[src/rtl/rv16_pkg.sv]
// -----------------------------------------------------------------------------
// rv16_pkg
// Shared constants and types for the rv16 add sequencer.
//   XLEN   : operand/result width
//   DATA   : width of one slice handed to the slice adder
//   NSLICE : number of slices per operation (XLEN/DATA)
//   KW     : width of the slice index counter
//   addseq_state_t : sequencer FSM states (IDLE, RUN, DONE)
// -----------------------------------------------------------------------------
package rv16_pkg;

    localparam int XLEN   = 16;
    localparam int DATA   = 4;
    localparam int NSLICE = XLEN / DATA;
    localparam int KW     = (NSLICE > 1) ? $clog2(NSLICE) : 1;

    typedef enum logic [1:0] {
        IDLE = 2'd0,
        RUN  = 2'd1,
        DONE = 2'd2
    } addseq_state_t;

endpackage

[src/rtl/rv16_slice_mux.sv]
// -----------------------------------------------------------------------------
// rv16_slice_mux
// Combinational selector returning DATA-wide slice number idx of an XLEN word.
// Ports:
//   word  (in)  XLEN-bit source word
//   idx   (in)  slice index, 0 = least-significant slice
//   slice (out) word[idx*DATA +: DATA]
// -----------------------------------------------------------------------------
module rv16_slice_mux #(
    parameter int XLEN = 16,
    parameter int DATA = 4,
    parameter int KW   = 2
) (
    input  logic [XLEN-1:0] word,
    input  logic [KW-1:0]   idx,
    output logic [DATA-1:0] slice
);

    assign slice = word[idx*DATA +: DATA];

endmodule

[src/rtl/rv16_add_sequencer.sv]
// -----------------------------------------------------------------------------
// rv16_add_sequencer
// Feeds a 16-bit add/subtract to the external combinational 4-bit slice adder
// one slice per cycle (LSB slice first), chaining the carry through a register,
// and presents the assembled result plus cout/ovf/zero on a valid/ready port.
//
// Handshakes: a transfer happens on a rising clk edge where valid and ready
// are both high. in_ready is high only in IDLE; out_valid is high only in
// DONE and the result/flags hold until the next request is accepted.
//
// Ports:
//   clk, rst_n                 clock, asynchronous active-low reset
//   in_valid/in_ready          request handshake
//   op_a, op_b, op_cin, op_sub request operands
//   slice_a, slice_b, slice_cin  drive to the slice adder (0 outside RUN)
//   slice_sum, slice_cout        response from the slice adder
//   out_valid/out_ready        result handshake
//   result, cout, ovf, zero    result and flags
//
// Build option: RV16_ADDSEQ_SUB_EN -- when defined op_sub selects A - B
// (B inverted, initial carry 1); when undefined op_sub is ignored.
// -----------------------------------------------------------------------------
module rv16_add_sequencer #(
    parameter int XLEN = rv16_pkg::XLEN,
    parameter int DATA = rv16_pkg::DATA
) (
    input  logic            clk,
    input  logic            rst_n,
    input  logic            in_valid,
    output logic            in_ready,
    input  logic [XLEN-1:0] op_a,
    input  logic [XLEN-1:0] op_b,
    input  logic            op_cin,
    input  logic            op_sub,
    output logic [DATA-1:0] slice_a,
    output logic [DATA-1:0] slice_b,
    output logic            slice_cin,
    input  logic [DATA-1:0] slice_sum,
    input  logic            slice_cout,
    output logic            out_valid,
    input  logic            out_ready,
    output logic [XLEN-1:0] result,
    output logic            cout,
    output logic            ovf,
    output logic            zero
);
    import rv16_pkg::*;

    localparam int NSL = XLEN / DATA;
    localparam int KWL = (NSL > 1) ? $clog2(NSL) : 1;
    localparam logic [KWL-1:0] K_LAST = KWL'(NSL - 1);

    addseq_state_t   state_q, state_d;
    logic [KWL-1:0]  k_q, k_d;
    logic [XLEN-1:0] a_q, a_d;
    logic [XLEN-1:0] b_q, b_d;
    logic [XLEN-1:0] result_q, result_d;
    logic            carry_q, carry_d;
    logic            cout_q, cout_d;
    logic            ovf_q, ovf_d;
    logic            zero_q, zero_d;

    logic [XLEN-1:0] b_eff;
    logic            cin_init;
    logic [DATA-1:0] a_slice, b_slice;
    logic [XLEN-1:0] sum_full;

`ifdef RV16_ADDSEQ_SUB_EN
    assign b_eff    = op_sub ? ~op_b : op_b;
    assign cin_init = op_sub ? 1'b1 : op_cin;
`else
    logic unused_op_sub;
    assign unused_op_sub = op_sub;
    assign b_eff         = op_b;
    assign cin_init      = op_cin;
`endif

    rv16_slice_mux #(.XLEN(XLEN), .DATA(DATA), .KW(KWL)) u_mux_a (
        .word  (a_q),
        .idx   (k_q),
        .slice (a_slice)
    );

    rv16_slice_mux #(.XLEN(XLEN), .DATA(DATA), .KW(KWL)) u_mux_b (
        .word  (b_q),
        .idx   (k_q),
        .slice (b_slice)
    );

    always_comb begin
        state_d   = state_q;
        k_d       = k_q;
        a_d       = a_q;
        b_d       = b_q;
        result_d  = result_q;
        carry_d   = carry_q;
        cout_d    = cout_q;
        ovf_d     = ovf_q;
        zero_d    = zero_q;
        in_ready  = 1'b0;
        out_valid = 1'b0;
        slice_a   = '0;
        slice_b   = '0;
        slice_cin = 1'b0;
        // Result as it will look once the current slice is written; on the
        // last slice this is the complete sum used for the flags.
        sum_full  = result_q;
        sum_full[k_q*DATA +: DATA] = slice_sum;

        case (state_q)
            IDLE: begin
                in_ready = 1'b1;
                if (in_valid) begin
                    a_d     = op_a;
                    b_d     = b_eff;
                    carry_d = cin_init;
                    k_d     = '0;
                    state_d = RUN;
                end
            end
            RUN: begin
                slice_a   = a_slice;
                slice_b   = b_slice;
                slice_cin = carry_q;
                result_d  = sum_full;
                carry_d   = slice_cout;
                k_d       = k_q + 1'b1;
                if (k_q == K_LAST) begin
                    k_d     = '0;
                    state_d = DONE;
                    cout_d  = slice_cout;
                    ovf_d   = (a_q[XLEN-1] == b_q[XLEN-1]) &&
                              (sum_full[XLEN-1] != a_q[XLEN-1]);
                    zero_d  = (sum_full == '0);
                end
            end
            DONE: begin
                out_valid = 1'b1;
                if (out_ready) begin
                    state_d = IDLE;
                end
            end
            default: state_d = IDLE;
        endcase
    end

    always_ff @(posedge clk or negedge rst_n) begin
        if (!rst_n) begin
            state_q  <= IDLE;
            k_q      <= '0;
            a_q      <= '0;
            b_q      <= '0;
            result_q <= '0;
            carry_q  <= 1'b0;
            cout_q   <= 1'b0;
            ovf_q    <= 1'b0;
            zero_q   <= 1'b0;
        end else begin
            state_q  <= state_d;
            k_q      <= k_d;
            a_q      <= a_d;
            b_q      <= b_d;
            result_q <= result_d;
            carry_q  <= carry_d;
            cout_q   <= cout_d;
            ovf_q    <= ovf_d;
            zero_q   <= zero_d;
        end
    end

    assign result = result_q;
    assign cout   = cout_q;
    assign ovf    = ovf_q;
    assign zero   = zero_q;

endmodule

[config.mk]
export PLATFORM = ihp-sg13g2
export DESIGN_NAME = rv16_add_sequencer
export DESIGN_NICKNAME = d
export VERILOG_FILES = /design/src/rtl/rv16_pkg.sv /design/src/rtl/rv16_slice_mux.sv /design/src/rtl/rv16_add_sequencer.sv
export SDC_FILE = /design/constraint.sdc
export NUM_CORES = 1
export LEC_CHECK = 0
export BUFFER_PORTS_ARGS = -buffer_cell sg13g2_buf_2
export CORE_MARGIN = 25
export CORE_UTILIZATION = 55
export DETAILED_ROUTE_END_ITERATION = 7
export PLACE_DENSITY_LB_ADDON = 0.2
export SYNTH_ARGS = -nofsm -noshare
export SYNTH_HDL_FRONTEND = slang
export SYNTH_SLANG_ARGS = --single-unit
[constraint.sdc]
create_clock -name clk -period 1.89 [get_ports clk]
set_input_delay 0.0945 -clock clk [delete_from_list [all_inputs] [get_ports clk]]
set_output_delay 0.0945 -clock clk [all_outputs]
set_load 0.005 [all_outputs]
# == Word level (Yosys, flattened, before mapping) ==
# Cells that the tools add are included.
# op_classes
add_sub_neg,2
muxes,15
shift,4
n_reduce_logical,8
eq_ne,8
# op_table
cell,n
negator 4 -> 34 bit,1
"variable shift 4 x 34 -> 16 bit, first input constant",1
indexed part select 4 x 34 -> 16 bit,1
indexed part select 16 x 5 -> 4 bit,2
bitwise mux 16 bit,1
logical NOT 16 bit,1
two-way mux 2 bit,5
two-way mux 4 bit,2
"inequality test 2 bit, second input constant",3
case mux 2 bit (3 select lines),1
AND reduction 2 bit,3
"equality test 2 bit, second input constant",2
two-way mux 1 bit,4
case mux 2 bit (2 select lines),1
AND reduction 3 bit,1
"adder 2 x 1 -> 2 bit, second input constant",1
"equality test 2 x 1 -> 1 bit, second input constant",1
logical NOT 2 bit,1
case mux 1 bit (2 select lines),1
nonzero test 2 bit,1
equality test 1 bit,1
logical AND 1 bit,1
inequality test 1 bit,1
# totals
out_inout_bits,30
inputBits,43
word_cells,46
reg_bits,56

# == Logic depth before layout (Yosys ltp) ==
# Gate-level depths: netlist (run 1).
# logic_depth
ltp_word,5
depth_mapped,6
mapped_depth_nobuf,5

# == Hierarchy ==
# A second synthesis (run 1) with hierarchy kept.
# unflattened
hier_cells,190
area_unflattened_um2,4735.5
# modules_own_cells
mod,area_each_um2,cells_each,seq_area_each_um2,n_inst
rv16_add_sequencer,4383.5,180,2743.4,1
rv16_slice_mux,176.0,5,0.0,2

# == Least setup slack after synthesis (run 1) ==
# OpenSTA, ideal clock, no wires.
# synth_path
kind,register -> register
startpoint,register state_q[1]
endpoint,"register zero_q, in the netlist zero"
required_ns,1.763
arrival_ns,0.787
setup_ns,0.127
slack_ns,0.976
n_path_buf,0
path_stages_with_launch,6
synth_period_minus_slack_ns,0.914
cell_sequence,dfrbpq_1 -> nand2b_2 -> nor2_2 -> and4_1 -> o21ai_1 -> o21ai_1
# synth_via
elab_chain_cells,2
# synth_lines
item,line,rtl
"start, declared",rv16_add_sequencer.sv:53,"addseq_state_t state_q, state_d;"
"start signal, assigned",rv16_add_sequencer.sv:159,state_q <= state_d;
equality test 2 x 1 -> 1 bit,rv16_add_sequencer.sv:110,case (state_q)
AND reduction 2 bit (no source line),n/a,
"end signal, assigned",rv16_add_sequencer.sv:167,zero_q <= zero_d;
"end, declared",rv16_add_sequencer.sv:61,"logic zero_q, zero_d;"
# No other way between the ends.
# A chain may end at the register's enable or synchronous reset.

# == Worst setup path after layout (run 1) ==
# layout_path
startpoint,register state_q[0]
endpoint,output slice_b[1]
# layout_via
elab_chain_cells,2
# layout_lines
item,line,rtl
equality test 2 x 1 -> 1 bit,rv16_add_sequencer.sv:110,
two-way mux 4 bit,rv16_add_sequencer.sv:110,
"end, declared",rv16_add_sequencer.sv:36,"output logic [DATA-1:0] slice_b,"
# No other way between the ends.

==> impl_metrics.tcl, run 1 <==
set metrics [dict create \
    clkLatencyLatePin_ps 230 \
    clockPowerShare 0.089 \
    synthToLayoutAreaGrowth_pct 17.7 \
    hold_viol 0 \
    synth_common_cells "56 x dfrbpq_1, 49 x mux2_1, 10 x nor3_1" \
    synth.area.mux_share 0.253 \
    max-cap-violations 0 \
    die_y_um 143 \
    slew_headroom 0.901 \
    crit_arrival_ps 1240 \
    slew_viol_final 0 \
    detail_route.vias_per_cell 5.98 \
    crit_path_end_kind "output pin" \
    drtPass1Iterations 4 \
    taps 0 \
    postCtsHoldBufs 0 \
    fmax_mhz 752 \
    r2r-end "b_q[14]" \
    gp_congestion 0.531 \
    finalCriticalPeriod_ps 1330 \
    die_area_mm2 0.0203 \
    cts-resized-gates 0 \
    final_net_count 332 \
    yosysTopAreaCell "dfrbpq_1" \
    routed_wl_mm 8.60 \
    crit_path_max_fanout 7 \
    finClkSkew_ps 3.81 \
    cts_tree "done" \
    grt_pass1_vias 1897 \
    setup_tns_ps 0 \
    drv_fanout 0 \
    synthSimpleGateAreaFrac 0.104 \
    yosys_warnings 1 \
    design.core.area_mm2 0.00832 \
    drtIter0Drc 62 \
    r2r_start "state_q[0]" \
    p_comb_frac 0.327 \
    io_pins 73 \
    cts-htree-levels 3 \
    powerDensity_mw_per_mm2 825 \
    timing.final.crit_share 0.704 \
    power_switching_share 0.229 \
    die_w_um 143 \
    worstSetupStartpointType "register" \
    start_util 0.566 \
    synth.top_cell.area_share 0.582 \
    portBuffers 71 \
    status "finished, final reports clean" \
    clk_pin_slew_worst_paths_ps 50 \
    clock-sinks 56 \
    worstSetupPathType "register to output pin" \
    grt_max_degree 9 \
    reg2reg_depth 6 \
    synth_top_flop_cell "dfrbpq_1" \
    synthCells 193 \
    cellLeakagePower_nw 210 \
    avgSynthCellArea_um2 24.4 \
    final-setup-viol-count 0 \
    yosys.area_share.xor_xnor 0 \
    reg2reg_slack_ps 650 \
    grt_remaining_overflow 0 \
    rsz0062_at_grt "false" \
    critPathLaunch "state_q[0]" \
    route.vias.total 1715 \
    drive_gt1_frac 0.310 \
    synth_comb_area_leader "multiplexers" \
    ys_ff_latch 56 \
    worstHoldPathCells 2 \
    synth_area_leaders "dfrbpq_1 58%, mux2_1 19%, mux4_1 6.5%" \
    cts_buffers 9 \
    internal_power_w 0.00352 \
    syn-cell-area_mm2 0.00471 \
    antenna_found_initial 0 \
    postCtsSetupRepairBufs 0 \
    dpl_worst_slack_ps 662 \
    drc 0 \
    p_seq_frac 0.584 \
    critical_path.endpoint "slice_b[1]" \
    diodes 0 \
    crit_required_ps 1800 \
    synth_most_common_cell "dfrbpq_1" \
    rows 24 \
    synth_seq_area_share 0.582 \
    worst_pin_slew_ps 249 \
    synth_cell_type_count 26 \
    grt_usage 0.0610 \
    synth_nets 236 \
    hpwlAfterDp_mm 7.06 \
    grt_pass1_wl_mm 13.3 \
    cts_root_buffer "buf_4" \
    drtAntennaViolNets 0 \
    fin_ws_ps 560 \
    vdd_ir_drop_max_mv 6.32 \
    hold_class "input pin to register" \
    wl_per_cell_um 30.0 \
    clockBufferDepth 2 \
    p_sw_w 0.00105 \
    synth_compound_area_frac 0.0308 \
]
[layout by cell type (no fill, tap or decap), types with 7 or more instances in the layout]
cell      instances
and2_1            9
o21ai_1           7
buf_4             9
mux4_1            8
mux2_1           49
dfrbpq_1         56
buf_1            21
buf_2            74
nor2_1            8
nor3_1           10
[critical path: stages, from the launching register on]
cell and delay, ps:
dfrbpq_1 210, buf_1 150, nor2b_1 240, buf_1 200, and2_1 130, buf_2 80
[flip-flops by register name, indices dropped and copies added, names as in the netlist]
| register | cells |
|---|---|
| a_q | 16 |
| b_q | 16 |
| result | 16 |
| k_q | 2 |
| state_q | 2 |
| carry_q | 1 |
| cout | 1 |
| ovf | 1 |
| zero | 1 |
[cell families after synthesis]
group	after synthesis
multiplexers	57
flip-flops	56
AND/OR/NAND/NOR	52
AO/OA/AOI/OAI	15
buffers and inverters	13
[final cells by class]
type                    instances  area, um2
clock buffers                   9        131
fillers                       387       2770
inverters                       3       16.3
multi-input cells             124       1830
flip-flops and latches         56       2740
repair buffers                 95        824
[power by group through the flow]
stage          registers, W  clock network (W)  logic [W]
4_1_cts             0.00268           0.000422    0.00152
2_1_floorplan       0.00261                  0    0.00107
3_5_place_dp        0.00270                  0    0.00152
3_3_place_gp        0.00268                  0    0.00149
6_report            0.00267           0.000408    0.00149
5_1_grt             0.00274           0.000466    0.00165
[per-layer routing]
metal	GRT usage	vias to the layer above	part of all wire	routed length (um)
Metal2	0.161	754	0.56	4780
Metal5	0	-	0	0
Metal4	0	0	0.016	134
Metal1	-	940	-	-
Metal3	0.0916	21	0.43	3690
[through the flow]
stage               utilization  cells  instance area, um2  hold WS (ps)  total power (W)
floorplan                     -    193                4710           192          0.00368
global placement          0.651    278                5410           274          0.00417
detailed placement        0.651    278                5410           285          0.00422
CTS                       0.666    287                5540          41.2          0.00463
global route              0.666    287                5540          25.0          0.00485
finish                    0.666    287                5540          53.2          0.00457
[how the worst min path moves through the flow]
stage / slack [ps] / from / end
floorplan: 190 / rst_n / a_q[0]
global placement: 270 / carry_q / carry_q
detailed placement: 280 / zero / zero
CTS: 40 / op_a[0] / a_q[0]
global route: 20 / op_a[0] / a_q[0]
finish: 50 / op_a[13] / a_q[13]
Note: power is estimated with default switching activity, not from simulation.
==> run 2, diff against run 1 <==
CORE_UTILIZATION = 48   (was 55)
clock period = 1.2 ns   (was 1.89 ns; I/O delays follow)
==> run 2 against run 1 <==
Worst hold slack got worse by 33 ps. Critical endpoint is now slice_b[0]. Via count increased by 3.3%. Clock-buffer cell count unchanged. Non-clock buffer count increased by 13. First-iteration DRC count increased by 16%. Global-route usage decreased by 0.55 points. Critical path type unchanged. Routed wire length increased by 5.3%. Final area increased by 3.9%. Worst setup slack got worse by 480 ps. Sequential cell count unchanged. Clock power increased by 57%. Register-to-register slack got worse by 490 ps.
==> impl_metrics.tcl, run 2 (same netlist as run 1, synthesis figures left out) <==
set metrics [dict create \
    status "finished, final reports clean" \
    design.core.area_mm2 0.00930 \
    cts_buffers 9 \
    utilization 0.620 \
    drtIter0Drc 72 \
    final_cell_mix "78 x buf_2, 55 x dfrbpq_1, 49 x mux2_1, 18 x buf_1" \
    finClkSkew_ps 4.67 \
    cellLeakagePower_nw 259 \
    power_w 0.00729 \
    wl_per_cell_um 30.2 \
    postCtsSetupRepairBufs 0 \
    seqCellArea_mm2 0.00275 \
    worstHoldPathCells 2 \
    drtPass1Iterations 4 \
    cts_root_buffer "buf_4" \
    clock-sinks 56 \
    multiInputGateArea_mm2 0.00183 \
    slew_viol_final 0 \
    worstSetupPathType "register to output pin" \
    drtAntennaViolNets 0 \
    hold_class "input pin to register" \
    hpwlAfterDp_mm 7.27 \
    grt_pass1_vias 1912 \
    grt_usage 0.0555 \
    rows 25 \
    cts-htree-levels 3 \
    grt_pass1_wl_mm 13.3 \
    fmax_mhz 894 \
    crit_path_max_fanout 7 \
    setup_tns_ps 0 \
    diodes 0 \
    layout_commonest_cell "buf_2" \
    r2r-end "result[9]" \
    io_pins 73 \
    worstSetupStartpointType "register" \
    final_area_mm2 0.00576 \
    dpl-instance-area_mm2 0.00545 \
    drive_gt1_frac 0.320 \
    max-cap-violations 0 \
    slowest_delay_ps 250 \
    synthToLayoutAreaGrowth_pct 22.3 \
    finalCriticalPeriod_ps 1120 \
    slowest_stage "dfrbpq_1" \
    rsz0062_at_grt "false" \
    crit_required_ps 1140 \
    die_w_um 149 \
    reg2reg_depth 4 \
    die_y_um 149 \
    final_cells 300 \
    fill_cells 471 \
    gp_congestion 0.540 \
    start_util 0.507 \
    final_net_count 345 \
    clockBufferDepth 2 \
    vdd_ir_drop_max_mv 9.21 \
    grt_max_degree 9 \
    routed_wl_mm 9.05 \
    path_cells "buf_4, mux4_1, and2_1, buf_2" \
    taps 0 \
    crit_path_end_kind "output pin" \
    dp_cells 281 \
    die_area_mm2 0.0222 \
    grt_remaining_overflow 0 \
    cts_tree "done" \
    antenna_found_initial 0 \
    detail_route.vias_per_cell 5.91 \
    drc 0 \
    powerDensity_mw_per_mm2 1270 \
    route.vias.total 1772 \
    crit_arrival_ps 1060 \
    reg2reg_slack_ps 160 \
    drv_fanout 0 \
    slew_headroom 0.910 \
    final-setup-viol-count 0 \
    clk_pin_slew_worst_paths_ps 50 \
    hold_viol 0 \
    timing.final.crit_share 0.932 \
    worst_pin_slew_ps 226 \
    hold_start "op_b[10]" \
    clkLatencyLatePin_ps 230 \
    portBuffers 71 \
    hold_end "b_q[10]" \
    r2r_start "state_q[1]" \
]
## run 2: cell count changes in the layout (fill, tap and decap cells not counted), sizes merged
cell,delta
buf,+3
dlygate4sd3,+10
## run 2: critical path, delay by kind of cell, from the launching register on
family,cells,cell delay [ps]
buffers and inverters,2,260
flip-flops,1,250
multiplexers,1,240
AND/OR/NAND/NOR,1,80
## run 2: area by class of cell
cell class                      count  share of cell area
Sequential cell                    56               0.477
Inverter                            3             0.00283
Timing Repair Buffer              108               0.180
Multi-Input combinational cell    124               0.317
Clock buffer                        9              0.0227
## run 2: metrics by stage
stage	hold WS (ps)	setup slack (ps)
2_1_floorplan	157	286
3_3_place_gp	252	188
3_5_place_dp	253	176
4_1_cts	8.25	14.0
5_1_grt	0.0282	5.89
6_report	20.4	81.1
## run 2: routing by layer
layer   part of all wire  global-route usage  wire length (um)
Metal5                 0                   0                 0
Metal3              0.45              0.0895              4080
Metal2              0.54               0.138              4920
Metal4            0.0052                   0                47
## run 2: worst max path at each step
stage / end / cells after the start / start
floorplan: zero / 5 / state_q[1]
global placement: result[9] / 4 / state_q[1]
detailed placement: zero / 6 / k_q[1]
CTS: slice_b[2] / 5 / k_q[1]
global route: slice_b[0] / 4 / k_q[0]
finish: slice_b[0] / 4 / k_q[0]
## run 2: report_power, final
group | switching [W] | internal (W)
sequential | 0.000407 | 0.00380
clock | 0.000365 | 0.000277
combinational | 0.000900 | 0.00155
total | 0.00167 | 0.00562
## run 2: repair_timing
action	CTS	global route
hold buffers	0	10
setup endpoints to repair	0	8
hold endpoints to repair	0	10
gates resized for setup	0	5
==> run 3, diff against run 2 <==
==> constraint.sdc (replaced) <==
create_clock -name clk -period 1.2 [get_ports clk]
set_input_delay 0.12 -clock clk [delete_from_list [all_inputs] [get_ports clk]]
set_output_delay 0.12 -clock clk [all_outputs]
set_load 0.005 [all_outputs]
==> run 3 against run 2 <==
Power is 0.80% lower. Routed wire length is 2.6% lower. Highest routed layer unchanged. Largest cell class unchanged. Register-to-register slack hardly changed. Non-clock buffer count is 14 lower. Final cell count is 4.7% lower.
==> impl_metrics.tcl, run 3 (same netlist as run 1, synthesis figures left out) <==
set metrics [dict create \
    drtAntennaViolNets 0 \
    grt_pass1_vias 1846 \
    finalCriticalPeriod_ps 1100 \
    drt-metal2-wl_mm 4.85 \
    worst_pin_slew_ps 231 \
    worstSetupStartpointType "register" \
    wl_per_cell_um 30.8 \
    powerDensity_mw_per_mm2 1300 \
    dpl-instance-area_mm2 0.00543 \
    cts_root_buffer "buf_4" \
    die_area_mm2 0.0222 \
    hold_viol 0 \
    path_cells "buf_8, mux4_1, and2_1, buf_2" \
    reg2reg_slack_ps 170 \
    cts-htree-levels 3 \
    start_util 0.507 \
    cts_buffers 9 \
    route.vias.total 1690 \
    die_y_um 149 \
    die_w_um 149 \
    grt_pass1_wl_mm 13.0 \
    detail_route.vias_per_cell 5.91 \
    design.core.area_mm2 0.00930 \
    crit_path_end_kind "output pin" \
    clockBufferDepth 2 \
    hold_end "a_q[12]" \
    clk_pin_slew_worst_paths_ps 50 \
    hpwlAfterDp_mm 7.15 \
    io_pins 73 \
    timing.final.crit_share 0.914 \
    drtIter0Drc 72 \
    taps 0 \
    status "finished, final reports clean" \
    drc 0 \
    slowest_delay_ps 230 \
    antenna_found_initial 0 \
    final_net_count 331 \
    gp_congestion 0.550 \
    cp.depth 4 \
    reg2reg_depth 4 \
    layout_commonest_cell "buf_2" \
    cellLeakagePower_nw 269 \
    wl_metal4_um 57 \
    rsz0062_at_grt "false" \
    slew_headroom 0.908 \
    slew_viol_final 0 \
    finClkSkew_ps 3.26 \
    seqCellArea_mm2 0.00275 \
    critPathTopFamily "flip-flops" \
    r2r-end "result[10]" \
    grt_usage 0.0548 \
    crit_arrival_ps 980 \
    worstSetupPathType "register to output pin" \
    crit_path_max_fanout 8 \
    drtPass1Iterations 4 \
    drive_gt1_frac 0.322 \
    hold_start "op_a[12]" \
    max-cap-violations 0 \
    grt_remaining_overflow 0 \
    rows 25 \
    wl_metal3_mm 3.91 \
    fmax_mhz 911 \
    clkLatencyLatePin_ps 230 \
    cts_tree "done" \
    final_area_mm2 0.00558 \
    slowest_stage "dfrbpq_2" \
    fill_cells 478 \
    routed_wl_mm 8.81 \
    vdd_ir_drop_max_mv 17.3 \
    crit_required_ps 1080 \
    r2r_start "state_q[1]" \
    postCtsHoldBufs 0 \
    final_cell_mix "72 x buf_2, 55 x dfrbpq_1, 49 x mux2_1, 19 x buf_1" \
    portBuffers 71 \
    final-setup-viol-count 0 \
    synthToLayoutAreaGrowth_pct 18.4 \
    worst-path-buf-inv 2 \
    setup_tns_ps 0 \
    grt_max_degree 9 \
    hold_class "input pin to register" \
    multiInputGateArea_mm2 0.00183 \
    clock-sinks 56 \
    diodes 0 \
    drv_fanout 0 \
    worstHoldPathCells 2 \
]
run 3: how the worst max path moves through the flow:
stage / slack [ps] / endpoint / from
2_1_floorplan: 290 / zero / state_q[1]
3_3_place_gp: 200 / result[9] / state_q[1]
3_5_place_dp: 190 / result[9] / state_q[1]
4_1_cts: 30 / slice_b[3] / k_q[0]
5_1_grt: 20 / slice_a[3] / k_q[1]
6_report: 100 / slice_b[3] / k_q[0]
run 3: area by class of cell:
cell class              count  area share
multi-input cells         124       0.329
inverters                   3     0.00293
flip-flops and latches     56       0.492
repair buffers             94       0.153
clock buffers               9      0.0234
run 3: metal layers:
| metal | track usage | part of all wire |
|---|---|---|
| Metal5 | 0 | 0 |
| Metal4 | 0 | 0.0065 |
| Metal3 | 0.0880 | 0.44 |
| Metal2 | 0.137 | 0.55 |
run 3: report_power, final:
part | total, W | switching, W | internal, W
Clock | 0.000648 | 0.000371 | 0.000277
Sequential | 0.00421 | 0.000410 | 0.00380
Combinational | 0.00238 | 0.000868 | 0.00151
run 3: per-stage QoR:
stage,power (W),util,instances,hold slack [ps],setup slack (ps)
finish,0.00724,0.600,286,70.1,103
global route,0.00766,0.600,286,49.1,21.9
CTS,0.00731,0.598,286,62.0,31.1
detailed placement,0.00666,0.583,277,280,187
global placement,0.00661,0.583,277,275,204
floorplan,0.00580,-,193,217,286
run 3: timing repair:
action	CTS	global route
setup buffers	0	0
endpoints found under the setup margin	8	7
resized for setup	1	4
pin swaps	0	0
